Note: the PDK is modified. The flow below ran on IHP SG13G2 with a modified .lib file, in which the cells' delays, pin capacitances and power were randomly rescaled. The results are therefore not those of the original IHP SG13G2. The other PDK files (.lef, .gds, wire RC) are unchanged.

### src/rtl/jk_seq_pkg.sv
// rtl/jk_seq_pkg.sv - shared op codes, command type and JK next-state function
package jk_seq_pkg;

   localparam int JK_CNT_W = 4;

   localparam logic [1:0] OP_HOLD   = 2'b00;
   localparam logic [1:0] OP_RESET  = 2'b01;
   localparam logic [1:0] OP_SET    = 2'b10;
   localparam logic [1:0] OP_TOGGLE = 2'b11;

   typedef struct packed {
      logic [1:0]          op;
      logic [JK_CNT_W-1:0] len;
   } jk_cmd_t;

   function automatic logic jk_next(input logic q, input logic j, input logic k);
      case ({j, k})
         OP_HOLD:  return q;
         OP_RESET: return 1'b0;
         OP_SET:   return 1'b1;
         default:  return ~q;
      endcase
   endfunction

endpackage

### src/rtl/jk_cmd_fifo.sv
// rtl/jk_cmd_fifo.sv - synchronous command FIFO with occupancy level
module jk_cmd_fifo #(
   parameter int DW    = 6,
   parameter int DEPTH = 4,
   localparam int AW   = $clog2(DEPTH),
   localparam int LW   = AW + 1
) (
   input  logic          clk,
   input  logic          rst_n,
   input  logic          push,
   input  logic          pop,
   input  logic [DW-1:0] din,
   output logic [DW-1:0] dout,
   output logic [LW-1:0] level,
   output logic          full,
   output logic          empty
);

   logic [DW-1:0] mem_q [DEPTH];
   logic [AW-1:0] wr_q;
   logic [AW-1:0] rd_q;
   logic [LW-1:0] level_q;
   logic          do_push;
   logic          do_pop;

   assign full    = (level_q == LW'(DEPTH));
   assign empty   = (level_q == '0);
   assign do_push = push && !full;
   assign do_pop  = pop && !empty;
   assign dout    = mem_q[rd_q];
   assign level   = level_q;

   // Storage carries no reset; only pointers and level define validity.
   always_ff @(posedge clk) begin
      if (do_push) begin
         mem_q[wr_q] <= din;
      end
   end

   always_ff @(posedge clk or negedge rst_n) begin
      if (!rst_n) begin
         wr_q    <= '0;
         rd_q    <= '0;
         level_q <= '0;
      end else begin
         if (do_push) begin
            wr_q <= wr_q + AW'(1);
         end
         if (do_pop) begin
            rd_q <= rd_q + AW'(1);
         end
         case ({do_push, do_pop})
            2'b10:   level_q <= level_q + LW'(1);
            2'b01:   level_q <= level_q - LW'(1);
            default: level_q <= level_q;
         endcase
      end
   end

endmodule

### src/rtl/jk_cmd_sequencer.sv
// rtl/jk_cmd_sequencer.sv - queued command sequencer driving JK inputs
// with a shadow Q model that tracks the downstream flip-flop.
module jk_cmd_sequencer
   import jk_seq_pkg::*;
#(
   parameter int CNT_W      = JK_CNT_W,
   parameter int FIFO_DEPTH = 4
) (
   input  logic                        clk,
   input  logic                        areset_n,
   input  logic                        cmd_valid,
   output logic                        cmd_ready,
   input  logic [1:0]                  cmd_op,
   input  logic [CNT_W-1:0]            cmd_len,
   output logic                        j,
   output logic                        k,
   output logic                        busy,
   output logic                        q_model,
   output logic [$clog2(FIFO_DEPTH):0] fifo_level
);

   typedef enum logic {S_IDLE, S_RUN} state_t;

   state_t             state_q, state_d;
   logic [CNT_W-1:0]   cnt_q, cnt_d;
   logic               j_q, j_d;
   logic               k_q, k_d;
   logic               q_q, q_d;
   logic               pop;
   logic               fifo_full;
   logic               fifo_empty;
   logic [CNT_W+1:0]   head;
   logic [1:0]         head_op;
   logic [CNT_W-1:0]   head_len;

   jk_cmd_fifo #(
      .DW    (CNT_W + 2),
      .DEPTH (FIFO_DEPTH)
   ) u_fifo (
      .clk   (clk),
      .rst_n (areset_n),
      .push  (cmd_valid && cmd_ready),
      .pop   (pop),
      .din   ({cmd_op, cmd_len}),
      .dout  (head),
      .level (fifo_level),
      .full  (fifo_full),
      .empty (fifo_empty)
   );

   assign cmd_ready = !fifo_full;
   assign head_op   = head[CNT_W+1:CNT_W];
   assign head_len  = head[CNT_W-1:0];
   assign j         = j_q;
   assign k         = k_q;
   assign busy      = (state_q == S_RUN);
   assign q_model   = q_q;

   always_comb begin
      state_d = state_q;
      cnt_d   = cnt_q;
      j_d     = j_q;
      k_d     = k_q;
      pop     = 1'b0;
      q_d     = jk_next(q_q, j_q, k_q);
      case (state_q)
         S_IDLE: begin
            if (!fifo_empty) begin
               pop        = 1'b1;
               {j_d, k_d} = head_op;
               cnt_d      = head_len;
               state_d    = S_RUN;
            end
         end
         S_RUN: begin
            if (cnt_q != '0) begin
               cnt_d = cnt_q - CNT_W'(1);
            end else if (!fifo_empty) begin
               // Chain straight into the next command so j/k never bubble.
               pop        = 1'b1;
               {j_d, k_d} = head_op;
               cnt_d      = head_len;
            end else begin
               j_d     = 1'b0;
               k_d     = 1'b0;
               state_d = S_IDLE;
            end
         end
         default: state_d = S_IDLE;
      endcase
   end

   always_ff @(posedge clk or negedge areset_n) begin
      if (!areset_n) begin
         state_q <= S_IDLE;
         cnt_q   <= '0;
         j_q     <= 1'b0;
         k_q     <= 1'b0;
         q_q     <= 1'b0;
      end else begin
         state_q <= state_d;
         cnt_q   <= cnt_d;
         j_q     <= j_d;
         k_q     <= k_d;
         q_q     <= q_d;
      end
   end

endmodule

### config.mk
export PLATFORM = ihp-sg13g2
export DESIGN_NAME = jk_cmd_sequencer
export DESIGN_NICKNAME = d
export VERILOG_FILES = /design/src/rtl/jk_seq_pkg.sv /design/src/rtl/jk_cmd_fifo.sv /design/src/rtl/jk_cmd_sequencer.sv
export SDC_FILE = /design/constraint.sdc
export NUM_CORES = 1
export LEC_CHECK = 0
export BUFFER_PORTS_ARGS = -buffer_cell sg13g2_buf_2
export CAP_MARGIN = 20
export CORE_MARGIN = 24
export CORE_UTILIZATION = 52
export DETAILED_ROUTE_END_ITERATION = 10
export LIB_FILES = /design/modified/sg13g2_stdcell_typ_1p20V_25C.lib
export PLACE_DENSITY = 0.81
export SKIP_CTS_REPAIR_TIMING = 1
export SYNTH_ARGS = -nofsm -noshare
export SYNTH_HDL_FRONTEND = slang
export SYNTH_HIERARCHICAL = 1
export SYNTH_SLANG_ARGS = --single-unit
### constraint.sdc
create_clock -name clk -period 2.6 [get_ports clk]
set_input_delay 0.52 -clock clk [delete_from_list [all_inputs] [get_ports clk]]
set_output_delay 0.52 -clock clk [all_outputs]
set_load 0.02 [all_outputs]
### ihp-sg13g2_excerpts/config.mk
# From ihp-sg13g2/config.mk (excerpt)
# The design's config.mk overrides what is set with ?=.
export DONT_USE_CELLS += \
sg13g2_lgcp_1 \
sg13g2_sighold \
sg13g2_slgcp_1 \
sg13g2_dfrbp_2
export IO_PLACER_V ?= Metal2
export IO_PLACER_H ?= Metal3
export CORE_MARGIN ?= 17.5
export PLACE_DENSITY ?= 0.65
export MIN_ROUTING_LAYER    ?= Metal2
export MAX_ROUTING_LAYER    ?= Metal5
### ihp-sg13g2_excerpts/tech.lef
# From ihp-sg13g2/lef/sg13g2_tech.lef (excerpt)
LAYER Metal1
  TYPE ROUTING ;
  DIRECTION HORIZONTAL ;
  PITCH 0.42 ;
  WIDTH 0.16 ;
END Metal1
LAYER Metal2
  TYPE ROUTING ;
  DIRECTION VERTICAL ;
  PITCH 0.48 ;
  WIDTH 0.20 ;
END Metal2
LAYER Metal3
  TYPE ROUTING ;
  DIRECTION HORIZONTAL ;
  PITCH 0.42 ;
  WIDTH 0.20 ;
END Metal3
LAYER Metal4
  TYPE ROUTING ;
  DIRECTION VERTICAL ;
  PITCH 0.48 ;
  WIDTH 0.20 ;
END Metal4
LAYER Metal5
  TYPE ROUTING ;
  DIRECTION HORIZONTAL ;
  PITCH 0.42 ;
  WIDTH 0.20 ;
END Metal5
# From ihp-sg13g2/lef/sg13g2_stdcell.lef (excerpt)
SITE CoreSite
  CLASS CORE ;
  SIZE 0.48 BY 3.78 ;
END CoreSite
### ihp-sg13g2_excerpts/setRC.tcl
# From ihp-sg13g2/setRC.tcl (excerpt)
# kohm/um and pF/um, for estimates until the routed wires are extracted.
set_layer_rc -layer Metal2 -resistance 2.53519E-03 -capacitance 1.69121E-04
set_layer_rc -layer Metal3 -resistance 1.54329E-03 -capacitance 1.82832E-04
set_layer_rc -layer Metal4 -resistance 6.31424E-04 -capacitance 1.66454E-04
set_layer_rc -layer Metal5 -resistance 6.84051E-04 -capacitance 8.57431E-05
set_wire_rc -signal -resistance 2.07259E-03 -capacitance 1.73072E-04
set_wire_rc -clock -resistance 2.48603E-03 -capacitance 1.44812E-04
### ihp-sg13g2_excerpts/modified/cells.lib
/* modified .lib (not the original values) */
/* An excerpt, not the whole library; the values are the modified ones that the flow read. Cells:
   for some kinds of gate, the type with the most total area after synthesis of the first run. It
   also covers part of the worst setup path after layout of the first run. Delay tables are given
   for some arcs of that path, cut to the rows and columns near its slews and loads. The other
   tables are samples, cut to their first index points. Everything else is left out. */
/* /design/modified/sg13g2_stdcell_typ_1p20V_25C.lib (modified) */
library (sg13g2_stdcell_typ_1p20V_25C) {
  delay_model : table_lookup;
  capacitive_load_unit (1,pf);
  leakage_power_unit : "1pW";
  time_unit : "1ns";
  voltage_unit : "1V";
  nom_voltage : 1.2;
  power_lut_template (POWER_7x7ds1) {
    variable_1 : input_transition_time;
    variable_2 : total_output_net_capacitance;
  }
  lu_table_template (TIMING_DELAY_7x7ds1) {
    variable_1 : input_net_transition;
    variable_2 : total_output_net_capacitance;
  }
  power_lut_template (passive_POWER_7x1ds1) {
    variable_1 : input_transition_time;
  }
  cell (sg13g2_a21oi_1) {
    area : 9.072;
    cell_leakage_power : 116.767;
    pin (Y) {
      direction : "output";
      function : "!((A1*A2)+B1)";
      timing () {
        related_pin : "A2";
        timing_sense : negative_unate;
        timing_type : combinational;
        cell_fall (TIMING_DELAY_7x7ds1) {
          index_1 ("0.174, 0.3294");
          index_2 ("0.001, 0.0234");
          values ( \
            "0.131696, 0.299409", \
            "0.169612, 0.37621" \
          );
        }
      }
    }
    pin (A1) {
      direction : "input";
      capacitance : 0.00328517;
      rise_capacitance : 0.00325465;
      fall_capacitance : 0.00331569;
    }
    pin (A2) {
      direction : "input";
      capacitance : 0.00332394;
      rise_capacitance : 0.00337444;
      fall_capacitance : 0.00327344;
    }
    pin (B1) {
      direction : "input";
      capacitance : 0.00313734;
      rise_capacitance : 0.00321419;
      fall_capacitance : 0.00306049;
    }
  }
  cell (sg13g2_and2_1) {
    area : 9.072;
    cell_leakage_power : 140.362;
    pin (X) {
      direction : "output";
      function : "(A*B)";
      timing () {
        related_pin : "A";
        timing_sense : positive_unate;
        timing_type : combinational;
        cell_rise (TIMING_DELAY_7x7ds1) {
          index_1 ("0.0186, 0.0966");
          index_2 ("0.001, 0.0234, 0.039");
          values ( \
            "0.0822089, 0.167502, 0.221693", \
            "0.122124, 0.208624, 0.262721" \
          );
        }
      }
    }
    pin (A) {
      direction : "input";
      capacitance : 0.00353416;
      rise_capacitance : 0.00353667;
      fall_capacitance : 0.00353163;
    }
    pin (B) {
      direction : "input";
      capacitance : 0.00352521;
      rise_capacitance : 0.0035994;
      fall_capacitance : 0.00345101;
    }
  }
  cell (sg13g2_buf_1) {
    area : 7.2576;
    pin (X) {
      direction : "output";
      function : "A";
      timing () {
        related_pin : "A";
        timing_sense : positive_unate;
        timing_type : combinational;
        cell_rise (TIMING_DELAY_7x7ds1) {
          index_1 ("0.0186, 0.0966, 0.174, 0.3294");
          index_2 ("0.001, 0.0234, 0.039, 0.0648");
          values ( \
            "0.056162, 0.130306, 0.179547, 0.260825", \
            "0.093761, 0.168628, 0.217949, 0.2991", \
            "0.11728, 0.19298, 0.242208, 0.323495", \
            "0.150186, 0.229056, 0.27819, 0.359111" \
          );
        }
      }
    }
    pin (A) {
      direction : "input";
      capacitance : 0.00278397;
      rise_capacitance : 0.00282006;
      fall_capacitance : 0.00274788;
    }
  }
  cell (sg13g2_buf_16) {
    area : 45.36;
    cell_leakage_power : 2175.06;
    pin (X) {
      direction : "output";
      function : "A";
    }
    pin (A) {
      direction : "input";
      capacitance : 0.0209714;
      rise_capacitance : 0.021323;
      fall_capacitance : 0.0206197;
    }
  }
  cell (sg13g2_dfrbpq_1) {
    area : 48.9888;
    cell_leakage_power : 852.562;
    pin (Q) {
      direction : "output";
      function : "IQ";
      timing () {
        related_pin : "CLK";
        timing_sense : non_unate;
        timing_type : rising_edge;
        cell_rise (TIMING_DELAY_7x7ds1) {
          index_1 ("0.0186, 0.0966, 0.174");
          index_2 ("0.001, 0.0234");
          values ( \
            "0.154749, 0.21934", \
            "0.191944, 0.257105", \
            "0.217356, 0.282398" \
          );
        }
      }
    }
    pin (CLK) {
      direction : "input";
      capacitance : 0.0034621;
      rise_capacitance : 0.00371169;
      fall_capacitance : 0.00317091;
      internal_power () {
        rise_power (passive_POWER_7x1ds1) {
          index_1 ("0.0186, 0.0966, 0.174");
          values ( \
            "0.00806416, 0.00778216, 0.00780144" \
          );
        }
      }
    }
    pin (D) {
      direction : "input";
      capacitance : 0.00177452;
      rise_capacitance : 0.00176191;
      fall_capacitance : 0.00178715;
    }
    pin (RESET_B) {
      direction : "input";
      capacitance : 0.00635832;
      rise_capacitance : 0.00637074;
      fall_capacitance : 0.00634798;
    }
    ff (IQ,IQN) {
      clear : "RESET_B'";
      clocked_on : "CLK";
      next_state : "D";
    }
  }
  cell (sg13g2_inv_1) {
    area : 5.4432;
    cell_leakage_power : 62.3732;
    pin (Y) {
      direction : "output";
      function : "!(A)";
    }
    pin (A) {
      direction : "input";
      capacitance : 0.0030395;
      rise_capacitance : 0.00309435;
      fall_capacitance : 0.00298465;
    }
  }
  cell (sg13g2_inv_4) {
    area : 10.8864;
    pin (Y) {
      direction : "output";
      function : "!(A)";
      timing () {
        related_pin : "A";
        timing_sense : negative_unate;
        timing_type : combinational;
        cell_fall (TIMING_DELAY_7x7ds1) {
          index_1 ("0.0966, 0.174");
          index_2 ("0.001, 0.0936, 0.156");
          values ( \
            "0.0338991, 0.124738, 0.1649", \
            "0.0423299, 0.160725, 0.208149" \
          );
        }
      }
    }
    pin (A) {
      direction : "input";
      capacitance : 0.0118944;
      rise_capacitance : 0.0121076;
      fall_capacitance : 0.011681;
    }
  }
  cell (sg13g2_mux2_1) {
    area : 18.144;
    cell_leakage_power : 362.118;
    pin (X) {
      direction : "output";
      function : "(!S*A0)+(S*A1)";
      timing () {
        related_pin : "A0";
        timing_sense : positive_unate;
        timing_type : combinational;
        cell_rise (TIMING_DELAY_7x7ds1) {
          index_1 ("0.0186, 0.0966, 0.174");
          index_2 ("0.001, 0.0234");
          values ( \
            "0.0660981, 0.125182", \
            "0.0958103, 0.155173", \
            "0.116029, 0.176139" \
          );
        }
      }
      internal_power () {
        related_pin : "S";
        rise_power (POWER_7x7ds1) {
          index_1 ("0.0186, 0.0966, 0.174");
          index_2 ("0.001, 0.0234, 0.039");
          values ( \
            "0.00644451, 0.00671473, 0.00673426", \
            "0.00637966, 0.00663618, 0.00667764", \
            "0.0063575, 0.00656376, 0.00660749" \
          );
        }
      }
    }
    pin (A0) {
      direction : "input";
      capacitance : 0.00275274;
      rise_capacitance : 0.00279478;
      fall_capacitance : 0.0027107;
    }
    pin (A1) {
      direction : "input";
      capacitance : 0.00285576;
      rise_capacitance : 0.00289763;
      fall_capacitance : 0.0028139;
    }
    pin (S) {
      direction : "input";
      capacitance : 0.00499981;
      rise_capacitance : 0.00504562;
      fall_capacitance : 0.00495399;
    }
  }
  cell (sg13g2_nand2_1) {
    area : 7.2576;
    cell_leakage_power : 90.1826;
    pin (Y) {
      direction : "output";
      function : "!(A*B)";
    }
    pin (A) {
      direction : "input";
      capacitance : 0.00294365;
      rise_capacitance : 0.00298619;
      fall_capacitance : 0.0029011;
    }
    pin (B) {
      direction : "input";
      capacitance : 0.00303768;
      rise_capacitance : 0.00315795;
      fall_capacitance : 0.0029174;
    }
  }
  cell (sg13g2_nand2_2) {
    area : 10.8864;
    pin (Y) {
      direction : "output";
      function : "!(A*B)";
      timing () {
        related_pin : "B";
        timing_sense : negative_unate;
        timing_type : combinational;
        cell_rise (TIMING_DELAY_7x7ds1) {
          index_1 ("0.0186, 0.0966");
          index_2 ("0.001, 0.0468");
          values ( \
            "0.0379036, 0.1391", \
            "0.07511, 0.205596" \
          );
        }
      }
    }
    pin (A) {
      direction : "input";
      capacitance : 0.00570345;
      rise_capacitance : 0.0057979;
      fall_capacitance : 0.00560901;
    }
    pin (B) {
      direction : "input";
      capacitance : 0.00582739;
      rise_capacitance : 0.00607136;
      fall_capacitance : 0.00558343;
    }
  }
  cell (sg13g2_nor2_2) {
    area : 10.8864;
    pin (Y) {
      direction : "output";
      function : "!(A+B)";
      timing () {
        related_pin : "B";
        timing_sense : negative_unate;
        timing_type : combinational;
        cell_fall (TIMING_DELAY_7x7ds1) {
          index_1 ("0.174, 0.3294");
          index_2 ("0.001, 0.0234");
          values ( \
            "0.0757876, 0.176068", \
            "0.0945017, 0.234552" \
          );
        }
      }
    }
    pin (A) {
      direction : "input";
      capacitance : 0.00870498;
      rise_capacitance : 0.0086364;
      fall_capacitance : 0.00877356;
    }
    pin (B) {
      direction : "input";
      capacitance : 0.00840648;
      rise_capacitance : 0.00862668;
      fall_capacitance : 0.00818626;
    }
  }
  cell (sg13g2_nor2b_1) {
    area : 9.072;
    cell_leakage_power : 160.217;
    pin (Y) {
      direction : "output";
      function : "!(A+!B_N)";
    }
    pin (A) {
      direction : "input";
      capacitance : 0.00438522;
      rise_capacitance : 0.00449607;
      fall_capacitance : 0.00427437;
    }
    pin (B_N) {
      direction : "input";
      capacitance : 0.0033989;
      rise_capacitance : 0.00344419;
      fall_capacitance : 0.00335361;
    }
  }
  cell (sg13g2_o21ai_1) {
    area : 9.072;
    cell_leakage_power : 138.038;
    pin (Y) {
      direction : "output";
      function : "!((A1+A2)*B1)";
      timing () {
        related_pin : "A1";
        timing_sense : negative_unate;
        timing_type : combinational;
        cell_rise (TIMING_DELAY_7x7ds1) {
          index_1 ("0.0186, 0.0966, 0.174");
          index_2 ("0.001, 0.0234");
          values ( \
            "0.0755309, 0.252699", \
            "0.107744, 0.289316", \
            "0.128689, 0.320654" \
          );
        }
      }
      internal_power () {
        related_pin : "B1";
        rise_power (POWER_7x7ds1) {
          index_1 ("0.0186, 0.0966, 0.174");
          index_2 ("0.001, 0.0234");
          values ( \
            "0.00141543, 0.00184466", \
            "0.00128725, 0.0016474", \
            "0.00141118, 0.0015265" \
          );
        }
      }
    }
    pin (A1) {
      direction : "input";
      capacitance : 0.00354013;
      rise_capacitance : 0.00363739;
      fall_capacitance : 0.00344287;
    }
    pin (A2) {
      direction : "input";
      capacitance : 0.00350763;
      rise_capacitance : 0.00370392;
      fall_capacitance : 0.00331134;
    }
    pin (B1) {
      direction : "input";
      capacitance : 0.00337011;
      rise_capacitance : 0.0034646;
      fall_capacitance : 0.00327562;
    }
  }
  cell (sg13g2_or2_2) {
    area : 10.8864;
    cell_leakage_power : 211.83;
    pin (X) {
      direction : "output";
      function : "(A+B)";
      timing () {
        related_pin : "A";
        timing_sense : positive_unate;
        timing_type : combinational;
        cell_rise (TIMING_DELAY_7x7ds1) {
          index_1 ("0.0186, 0.0966, 0.174");
          index_2 ("0.001, 0.0468, 0.078");
          values ( \
            "0.082556, 0.171352, 0.225483", \
            "0.134071, 0.22382, 0.27793", \
            "0.169262, 0.261669, 0.315689" \
          );
        }
      }
    }
    pin (A) {
      direction : "input";
      capacitance : 0.0037087;
      rise_capacitance : 0.003691;
      fall_capacitance : 0.00372641;
    }
    pin (B) {
      direction : "input";
      capacitance : 0.00344828;
      rise_capacitance : 0.00352741;
      fall_capacitance : 0.00336914;
    }
  }
  cell (sg13g2_tiehi) {
    area : 7.2576;
    cell_leakage_power : 82.4539;
    pin (L_HI) {
      direction : "output";
      function : "1";
    }
  }
  cell (sg13g2_xnor2_1) {
    area : 14.5152;
    cell_leakage_power : 153.866;
    pin (Y) {
      direction : "output";
      function : "!(A^B)";
      timing () {
        related_pin : "A";
        timing_sense : non_unate;
        timing_type : combinational;
        cell_rise (TIMING_DELAY_7x7ds1) {
          index_1 ("0.0186, 0.0966");
          index_2 ("0.001, 0.0234, 0.039");
          values ( \
            "0.0777864, 0.266573, 0.395176", \
            "0.117171, 0.312574, 0.441697" \
          );
        }
      }
    }
    pin (A) {
      direction : "input";
      capacitance : 0.00567801;
      rise_capacitance : 0.00571153;
      fall_capacitance : 0.00564449;
    }
    pin (B) {
      direction : "input";
      capacitance : 0.00513919;
      rise_capacitance : 0.00516071;
      fall_capacitance : 0.00511768;
    }
  }
}
# results with the modified .lib
The excerpt's cells in the synthesized netlist of the first run --
Cells by type:
- dfrbpq_1 | number 39, area of all instances 1910.6 µm²
- mux2_1 | number 23, area of all instances 417.3 µm²
- o21ai_1 | number 9, area of all instances 81.6 µm²
- nor2b_1 | number 7, area of all instances 63.5 µm²
- a21oi_1 | number 6, area of all instances 54.4 µm²
- inv_1 | number 9, area of all instances 49.0 µm²
- buf_16 | number 1, area of all instances 45.4 µm²
- nand2_1 | number 6, area of all instances 43.5 µm²
- xnor2_1 | number 3, area of all instances 43.5 µm²
- buf_1 | number 4, area of all instances 29.0 µm²
- and2_1 | number 3, area of all instances 27.2 µm²
- nand2_2 | number 2, area of all instances 21.8 µm²
- inv_4 | number 1, area of all instances 10.9 µm²
- nor2_2 | number 1, area of all instances 10.9 µm²
- or2_2 | number 1, area of all instances 10.9 µm²
- tiehi | number 1, area of all instances 7.3 µm²
- other types (17) | number 47, area of all instances 727.5 µm²
- all cells | number 163, area of all instances 3554.3 µm²

Cell delays on the worst setup path of the routed design of the first run --
With extracted wires. A load is pins plus wire; the timer also models wire resistance, so a delay can differ from the table's value at that load.
Launch: kind register to register, clock arrival at the launching flip-flop 0.2692 ns
Arcs:
- dfrbpq_1 | arc CLK->Q, edge in and out rise->rise, input wire delay 0.0000 ns, slew at the input 0.0508 ns, output load 0.0087 pF, cell delay 0.1924 ns, arrival at the output 0.4615 ns
- buf_1 | arc A->X, edge in and out rise->rise, input wire delay 0.0000 ns, slew at the input 0.0447 ns, output load 0.0438 pF, cell delay 0.2072 ns, arrival at the output 0.6688 ns
- nor2_2 | arc B->Y, edge in and out rise->fall, input wire delay 0.0007 ns, slew at the input 0.2072 ns, output load 0.0065 pF, cell delay 0.1064 ns, arrival at the output 0.7759 ns
- nand2_2 | arc B->Y, edge in and out fall->rise, input wire delay 0.0000 ns, slew at the input 0.0749 ns, output load 0.0258 pF, cell delay 0.1308 ns, arrival at the output 0.9068 ns
- inv_4 | arc A->Y, edge in and out rise->fall, input wire delay 0.0004 ns, slew at the input 0.1207 ns, output load 0.0306 pF, cell delay 0.0683 ns, arrival at the output 0.9754 ns
- nor2b_1 | arc A->Y, edge in and out fall->rise, input wire delay 0.0001 ns, slew at the input 0.0485 ns, output load 0.0164 pF, cell delay 0.2160 ns, arrival at the output 1.1914 ns
- buf_1 | arc A->X, edge in and out rise->rise, input wire delay 0.0001 ns, slew at the input 0.2362 ns, output load 0.0322 pF, cell delay 0.2350 ns, arrival at the output 1.4266 ns
- nor2b_1 | arc B_N->Y, edge in and out rise->rise, input wire delay 0.0004 ns, slew at the input 0.1558 ns, output load 0.0173 pF, cell delay 0.3398 ns, arrival at the output 1.7668 ns
- a21oi_1 | arc A2->Y, edge in and out rise->fall, input wire delay 0.0001 ns, slew at the input 0.2686 ns, output load 0.0054 pF, cell delay 0.1926 ns, arrival at the output 1.9595 ns
- nor3_1 | arc A->Y, edge in and out fall->rise, input wire delay 0.0000 ns, slew at the input 0.1168 ns, output load 0.0053 pF, cell delay 0.2266 ns, arrival at the output 2.1862 ns
End of the path: arrival 2.1863 ns, data required time 2.7138 ns, setup slack 0.5275 ns

# results with the modified .lib
==> results of run 1 <==
==> area by class of cell <==
| cell class | instances | area [um^2] | area share, % |
|---|---|---|---|
| flip-flops and latches | 39 | 1910 | 48.0 |
| multi-input cells | 107 | 1490 | 37.5 |
| repair buffers | 24 | 203 | 5.10 |
| tie cells | 24 | 174 | 4.38 |
| clock buffers | 10 | 140 | 3.51 |
| inverters | 10 | 59.9 | 1.50 |
==> per-layer routing <==
layer | vias to the layer above | global-route usage [%]
Metal5 | - | 0
Metal4 | 0 | 0
Metal3 | 23 | 6.64
Metal2 | 544 | 11.0
Metal1 | 687 | -
==> flip-flops by register name (all words and copies together), names as in the netlist <==
| signal | count |
|---|---|
| u_fifo/level | 3 |
| k | 1 |
| busy | 1 |
| j | 1 |
| u_fifo/mem_q | 24 |
| q_model | 1 |
| u_fifo/rd_q | 2 |
| cnt_q | 4 |
| u_fifo/wr_q | 2 |
==> logic make-up (layout without fill, tap and decap cells) <==
logic type                count (synthesis)  after routing  share of synthesized area [%]
and+or+nand+nor                          47             47                           12.9
DFF                                      39             39                           53.8
muxes                                    35             35                           21.5
AOI/OAI and AO/OA                        21             21                           5.97
buffers and inverters                    16             44                           4.03
xor gates and xnor gates                  4              4                           1.63
other                                     1             24                          0.204
==> power groups by stage <==
stage	logic, mW	registers, mW	clock network [mW]
6_report	0.731	1.07	0.246
2_1_floorplan	0.615	1.04	0
5_1_grt	0.808	1.10	0.276
4_1_cts	0.733	1.08	0.253
3_5_place_dp	0.727	1.09	0
3_3_place_gp	0.709	1.08	0
==> placed cells by master (no fill, tap or decap), drive strengths merged <==
cell	netlist	routed
dfrbpq	39	39
buf	6	34
mux2	29	29
tiehi	1	24
inv	10	10
o21ai	9	9
nand2	8	8
nor3	8	8
nor2b	7	7
nor2	7	7
a21oi	6	6
mux4	6	6
nand2b	5	5
nand3	4	4
and2	3	3
xnor2	3	3
a221oi	2	2
a21o	2	2
a22oi	2	2
nor4	1	1
or2	1	1
nand3b	1	1
xor2	1	1
and3	1	1
and4	1	1
==> cell usage after synthesis <==
cell      instances
a21o_1            2
a21oi_1           6
a221oi_1          2
a22oi_1           2
and2_1            3
and3_1            1
and4_1            1
buf_1             4
buf_16            1
buf_2             1
dfrbpq_1         39
inv_1             9
inv_4             1
mux2_1           23
mux2_2            6
mux4_1            6
nand2_1           6
nand2_2           2
nand2b_1          4
nand2b_2          1
nand3_1           4
nand3b_1          1
nor2_1            6
nor2_2            1
nor2b_1           7
nor3_1            6
nor3_2            2
nor4_2            1
o21ai_1           9
or2_2             1
tiehi             1
xnor2_1           3
xor2_1            1
==> per-stage QoR <==
step	hold slack [ps]	cells	power (mW)
after global routing	319	214	2.19
after global placement	291	204	1.79
after CTS	306	214	2.06
final	307	214	2.05
after detailed placement	292	204	1.81
after floorplan	281	186	1.65
==> final timing paths <==
check	slack, ps	from	cells after the start	endpoint
max	530	u_fifo/level[1]$_DFFE_PN0P_	9	u_fifo/level[2]$_DFFE_PN0P_
min	310	u_fifo/mem_q[0][3]$_DFFE_PP_	1	u_fifo/mem_q[0][3]$_DFFE_PP_
max reg2reg	530	u_fifo/level[1]$_DFFE_PN0P_	9	u_fifo/level[2]$_DFFE_PN0P_
min reg2reg	310	u_fifo/mem_q[0][3]$_DFFE_PP_	1	u_fifo/mem_q[0][3]$_DFFE_PP_
max in group asynchronous	1820	areset_n	2	q_model$_DFFE_PN0N_
min in group asynchronous	500	areset_n	1	u_fifo/rd_q[1]$_DFFE_PN0P_
==> critical path, stage by stage (launching register included) <==
cell	delay, ps
dfrbpq_1	190
buf_1	210
nor2_2	110
nand2_2	130
inv_4	70
nor2b_1	220
buf_1	230
nor2b_1	340
a21oi_1	190
nor3_1	230
==> results.yml, run 1 <==
status:
  status: "completed"
final_layout:
  final_util_pct: 60.7
  num-nets-final: 224
  final_area_um2: 3980
  drive_above_1_share_pct: 19.2
  n_fill_cell: 341
  diodes: 0
  area_delta_synth_final_pct: 12.0
sta:
  fanout_violations: 0
  rsz0062_at_grt: "false"
  fin_worst_skew_ps: 3.82
  tns_ps: 0
  hold_viol: 0
  fmax_mhz: 483
  period_share_pct: 79.7
  period_minus_slack_ps: 2070
  maxSlewHeadroom_pct: 79.0
  setup_viol: 0
  slew_violations: 0
  tightest_slew_ps: 526
  fin_ws_ps: 528
synth:
  netlist.area_leader.share_pct: 53.8
  synth-seq-area-share_pct: 53.8
  yosys_warnings: 4
  netlist_area_um2: 3550
  avgSynthCellArea_um2: 21.8
  synth_top_area_cell: "dfrbpq_1"
  ys_ff_latch: 39
  netlist_instances: 163
  ys_top_cells_by_area: "dfrbpq_1 54%, mux2_1 12%, mux4_1 6.4%"
  synth_cell_types: 33
worst_setup_path:
  critical_path_class: "reg -> reg"
  arrival_ps: 2190
  cp_max_fo: 8
  cp-start-kind: "flop"
  required_ps: 2710
  endpoint_kind: "flop"
drt:
  dr_wl_metal4_um: 69
  highest_layer: "Metal4"
  drt_iter0_markers: 36
  ant_nets: 0
  wl_per_cell_um: 23.7
  drt-total-wl_mm: 5.07
  routedLengthmetal2_mm: 2.80
  vias_per_cell: 5.86
  first_pass_iters: 4
  wl_metal3_mm: 2.21
  drt_drc_violations_left: 0
  vias: 1254
pwr:
  peakVddDrop_v: 0.00203
  comb_power_share_pct: 35.7
  p_clk_share_pct: 12.0
  p_int_mw: 1.36
  p_seq_share_pct: 52.3
  pwr_density_cell_nw_per_um2: 515
  p_sw_mw: 0.687
  p_sw_share_pct: 33.5
  leakagePower_nw: 260
clock_network:
  cts.clk_slew.worst_paths_ps: 50
  clk_latency_ps: 270
  numCtsBuffers: 9
  clkSinkCount: 39
  clock_path_buffers: 2
  htreeDepth: 3
  cts_root_buf: "buf_4"
  cts_tree: "built"
grt:
  antenna_found_initial: 0
  grt_pass1_wl_mm: 8.19
  grt_max_degree: 9
  grt_pass1_vias: 1300
  grt_overflow: 0
  grt_use_total_pct: 4.28
floorplanning:
  dieHeight_um: 131
  start_util_pct: 54.2
  row_count: 21
  num_io_pins: 17
  coreArea_um2: 6550
  taps: 0
  die_w_um: 131
  dieArea_um2: 17100
place:
  gp_congestion: 0.471
  hpwl_mm: 3.82
  numPortBuffers: 16
  dp_slack_ps: 587
  placed_area_um2: 3840
min_path:
  holdCritPathClass: "reg -> reg"
run:
  max_cap_viol_count: 0
Power figures use the tool's default switching activity.
==> run 2, diff against run 1 <==
clock period = 2.1 ns   (was 2.6 ns; I/O delays follow)
# results with the modified .lib
==> run 2 against run 1 <==
Maximum frequency is 7.5% higher. Non-clock buffer count is 5 higher. Cell count is 2.3% higher. Global-route usage is 0.20 points higher. Combinational power is 32% higher. Utilization is 0.55 points higher. Via count is 2.0% higher. Wire length is 2.5% higher. Total power is 27% higher. Sequential cell count stayed put.
==> results.yml, run 2 (same netlist as run 1, synthesis figures left out) <==
status:
  status: "completed"
pwr:
  pwr_density_cell_nw_per_um2: 649
  total_power_mw: 2.61
  leakagePower_nw: 257
  peakVddDrop_v: 0.00460
grt:
  grt_pass1_vias: 1327
  grt_max_degree: 9
  grt_pass1_wl_mm: 8.49
  grt_overflow: 0
  grt_use_total_pct: 4.48
  antenna_found_initial: 0
place:
  placed_area_um2: 3860
  gp_congestion: 0.473
  numPortBuffers: 16
  dp_slack_ps: 186
  hpwl_mm: 3.84
  placed_cells: 206
floorplanning:
  coreArea_um2: 6550
  row_count: 21
  start_util_pct: 54.2
  die_w_um: 131
  dieArea_um2: 17100
  taps: 0
  num_io_pins: 17
  dieHeight_um: 131
worst_setup_path:
  cp_max_fo: 8
  cpMaxStageDelayCell: "nor4_2"
  crit_path_cell_trace: "nor4_2 -> nand2b_2 -> and2_1 -> inv_1 -> nor2_1 -> nand2_1 -> xnor2_1"
  cp.depth: 7
  critical_path.top_delay_family: "simple AND/OR/NAND/NOR gates"
  endpoint_kind: "flop"
  cp-start-kind: "flop"
  critical_path_class: "reg -> reg"
  arrival_ps: 2070
  required_ps: 2240
  reg2reg_depth: 7
  slowest_delay_ps: 340
  cp_num_buf_inv: 1
sta:
  fin_ws_ps: 172
  hold_viol: 0
  fin_worst_skew_ps: 4.27
  tightest_slew_ps: 356
  holdWs_ps: 302
  rsz0062_at_grt: "false"
  period_share_pct: 91.8
  slew_violations: 0
  setup_viol: 0
  maxSlewHeadroom_pct: 85.8
  tns_ps: 0
  fmax_mhz: 519
  fanout_violations: 0
  period_minus_slack_ps: 1930
drt:
  ant_nets: 0
  first_pass_iters: 4
  vias: 1279
  wl_per_cell_um: 23.7
  drt_iter0_markers: 53
  vias_per_cell: 5.84
  drt_drc_violations_left: 0
  drt-total-wl_mm: 5.20
  wl_metal3_mm: 2.22
  routedLengthmetal2_mm: 2.98
  dr_wl_metal4_um: 0
final_layout:
  diodes: 0
  multi_input_area_um2: 1490
  top_register: "u_fifo/mem_q"
  drive_above_1_share_pct: 18.7
  finalNonFillerCells: 219
  final_common_cell: "dfrbpq_1"
  final_area_um2: 4020
  num-nets-final: 229
  final_util_pct: 61.3
  final_cell_mix: "39 x dfrbpq_1, 24 x tiehi, 23 x mux2_1, 17 x buf_2, 13 x buf_1"
  regArea_um2: 1910
  n_fill_cell: 348
  largest_register_ffs: 24
  area_delta_synth_final_pct: 13.0
clock_network:
  clk_latency_ps: 270
  htreeDepth: 3
  clkSinkCount: 39
  numCtsBuffers: 9
  cts_root_buf: "buf_4"
  cts.clk_slew.worst_paths_ps: 50
  cts_tree: "built"
  clock_path_buffers: 2
run:
  max_cap_viol_count: 0
min_path:
  holdCritPathClass: "reg -> reg"
  hold_path_depth: 1
run 2: cell types whose count changed in the layout (fill, tap and decap cells not counted), sizes merged:
| cell | previous run | this run |
|---|---|---|
| buf | 34 | 39 |
run 2: report_power, final:
part / internal [mW] / switching, mW
Clock: 0.121 / 0.184
Combinational: 0.484 / 0.481
Sequential: 1.11 / 0.228
run 2: path summary, 6_finish.rpt:
check | from | end | slack (ps)
hold / removal | u_fifo/mem_q[0][1]$_DFFE_PP_ | u_fifo/mem_q[0][1]$_DFFE_PP_ | 300
setup reg to reg | cnt_q[0]$_DFF_PN0_ | u_fifo/rd_q[1]$_DFFE_PN0P_ | 170
hold reg to reg | u_fifo/mem_q[0][1]$_DFFE_PP_ | u_fifo/mem_q[0][1]$_DFFE_PP_ | 300
min in group asynchronous | areset_n | cnt_q[1]$_DFF_PN0_ | 410
setup / recovery | cnt_q[0]$_DFF_PN0_ | u_fifo/rd_q[1]$_DFFE_PN0P_ | 170
max in group asynchronous | areset_n | u_fifo/wr_q[1]$_DFFE_PN0P_ | 1410
run 2: cell type report:
class	instances	area share (%)
Sequential cell	39	47.6
Inverter	10	1.49
Tie cell	24	4.34
Clock buffer	10	3.48
Timing Repair Buffer	29	5.96
Multi-Input combinational cell	107	37.2
run 2: metal layers:
metal   global-route usage (%)  part of all wire [%]
Metal3                    6.76                    43
Metal2                    11.7                    57
Metal4                       0                     0
Metal5                       0                     0
==> run 3, diff against run 2 <==
CORE_UTILIZATION = 28   (was 52)
PLACE_DENSITY = 0.52   (was 0.81)
# results with the modified .lib
==> run 3 against run 2 <==
First-iteration DRC count rose by 70%. Clock skew barely moved. Combinational power fell by 6.4%. Register-to-register slack improved by 90 ps. Maximum frequency rose by 4.8%. Critical path depth did not move. Utilization fell by 29 points. Cell count fell by 0.91%. Clock-buffer cell count did not move. Die area rose by 51%. Worst hold slack improved by 1.8 ps. Total power fell by 2.5%.
==> results.yml, run 3 (same netlist as run 1, synthesis figures left out) <==
floorplanning:
  coreArea_um2: 12300
  start_util_pct: 28.9
  row_count: 29
  taps: 0
  num_io_pins: 17
  dieArea_um2: 25800
  dieHeight_um: 161
  die_w_um: 161
sta:
  maxSlewHeadroom_pct: 85.3
  slew_violations: 0
  fmax_mhz: 544
  setup_viol: 0
  period_minus_slack_ps: 1840
  holdWs_ps: 304
  tightest_slew_ps: 369
  fanout_violations: 0
  hold_viol: 0
  period_share_pct: 87.6
  rsz0062_at_grt: "false"
  tns_ps: 0
  fin_worst_skew_ps: 4.72
  fin_ws_ps: 261
place:
  dp_slack_ps: 247
  gp_congestion: 0.465
  numPortBuffers: 16
  placed_area_um2: 3860
  hpwl_mm: 3.94
pwr:
  pwr_density_cell_nw_per_um2: 635
  leakagePower_nw: 764
  total_power_mw: 2.54
  peakVddDrop_v: 0.00385
drt:
  wl_per_cell_um: 24.9
  ant_nets: 0
  routedLengthmetal2_mm: 2.88
  vias_per_cell: 5.79
  vias: 1257
  first_pass_iters: 3
  dr_wl_metal4_um: 18
  drt_drc_violations_left: 0
  drt-total-wl_mm: 5.41
  wl_metal3_mm: 2.52
  drt_iter0_markers: 90
worst_setup_path:
  required_ps: 2250
  cp_max_fo: 8
  arrival_ps: 1980
  slowest_delay_ps: 280
  cpMaxStageDelayCell: "nand2b_2"
  cp-start-kind: "flop"
  endpoint_kind: "flop"
  crit_path_cell_trace: "nor4_2 -> nand2b_2 -> and2_1 -> inv_1 -> nor2_1 -> nand2_1 -> xnor2_1"
  critical_path_class: "reg -> reg"
grt:
  antenna_found_initial: 0
  grt_pass1_vias: 1380
  grt_max_degree: 9
  grt_use_total_pct: 3.06
  grt_overflow: 0
  grt_pass1_wl_mm: 8.81
run:
  max_cap_viol_count: 0
final_layout:
  n_fill_cell: 806
  diodes: 0
  num-nets-final: 227
  largest_register_ffs: 24
  area_delta_synth_final_pct: 12.6
  final_area_um2: 4000
  final_common_cell: "dfrbpq_1"
  top_register: "u_fifo/mem_q"
  drive_above_1_share_pct: 18.9
  final_cell_mix: "39 x dfrbpq_1, 24 x tiehi, 23 x mux2_1, 17 x buf_2, 11 x buf_1"
clock_network:
  numCtsBuffers: 9
  cts.clk_slew.worst_paths_ps: 50
  cts_tree: "built"
  cts_root_buf: "buf_4"
  htreeDepth: 3
  clock_path_buffers: 2
  clk_latency_ps: 270
  clkSinkCount: 39
min_path:
  holdCritPathClass: "reg -> reg"
status:
  status: "completed"
[run 3: cell count changes in the layout (fill, tap and decap cells not counted)]
cell and change:
buf_1 -2
[run 3: final timing paths]
path | start | end | slack (ps) | cells past startpoint
worst max-delay path | cnt_q[0]$_DFF_PN0_ | u_fifo/rd_q[1]$_DFFE_PN0P_ | 260 | 7
worst min-delay path | u_fifo/mem_q[3][4]$_DFFE_PP_ | u_fifo/mem_q[3][4]$_DFFE_PP_ | 300 | 1
worst max register to register | cnt_q[0]$_DFF_PN0_ | u_fifo/rd_q[1]$_DFFE_PN0P_ | 260 | 7
worst min register to register | u_fifo/mem_q[3][4]$_DFFE_PP_ | u_fifo/mem_q[3][4]$_DFFE_PP_ | 300 | 1
max in group asynchronous | areset_n | j$_DFFE_PN0P_ | 1380 | 2
min in group asynchronous | areset_n | u_fifo/level[1]$_DFFE_PN0P_ | 350 | 1
[run 3: stage by stage]
step | util [%] | instances
global route | 32.5 | 217
finish | 32.5 | 217
floorplan | - | 186
global placement | 31.4 | 207
detailed placement | 31.4 | 207
CTS | 32.5 | 217
[run 3: final cells by class]
class | instances | area, um^2 | share of cell area, %
inverters | 10 | 59.9 | 1.50
flip-flops and latches | 39 | 1910 | 47.7
clock buffers | 10 | 140 | 3.49
multi-input cells | 107 | 1490 | 37.3
tie cells | 24 | 174 | 4.35
repair buffers | 27 | 225 | 5.62
[run 3: power by group]
group          switching [mW]  internal [mW]
Combinational           0.440          0.464
Sequential              0.220           1.10
Clock                   0.193          0.121
Total                   0.853           1.69
[run 3: worst max-delay path: cells and delay by family, from the launching register on]
family                    cells  cell delay, ps
buffers and inverters         1             110
and+or+nand+nor               5            1150
xor gates and xnor gates      1             180
DFF                           1             270
[run 3: layer usage]
metal	global-route usage [%]	share of wire, %	up-vias
Metal4	0	0.33	0
Metal3	5.15	47	4
Metal2	7.33	53	557
Metal5	0	0	-
Metal1	-	-	696
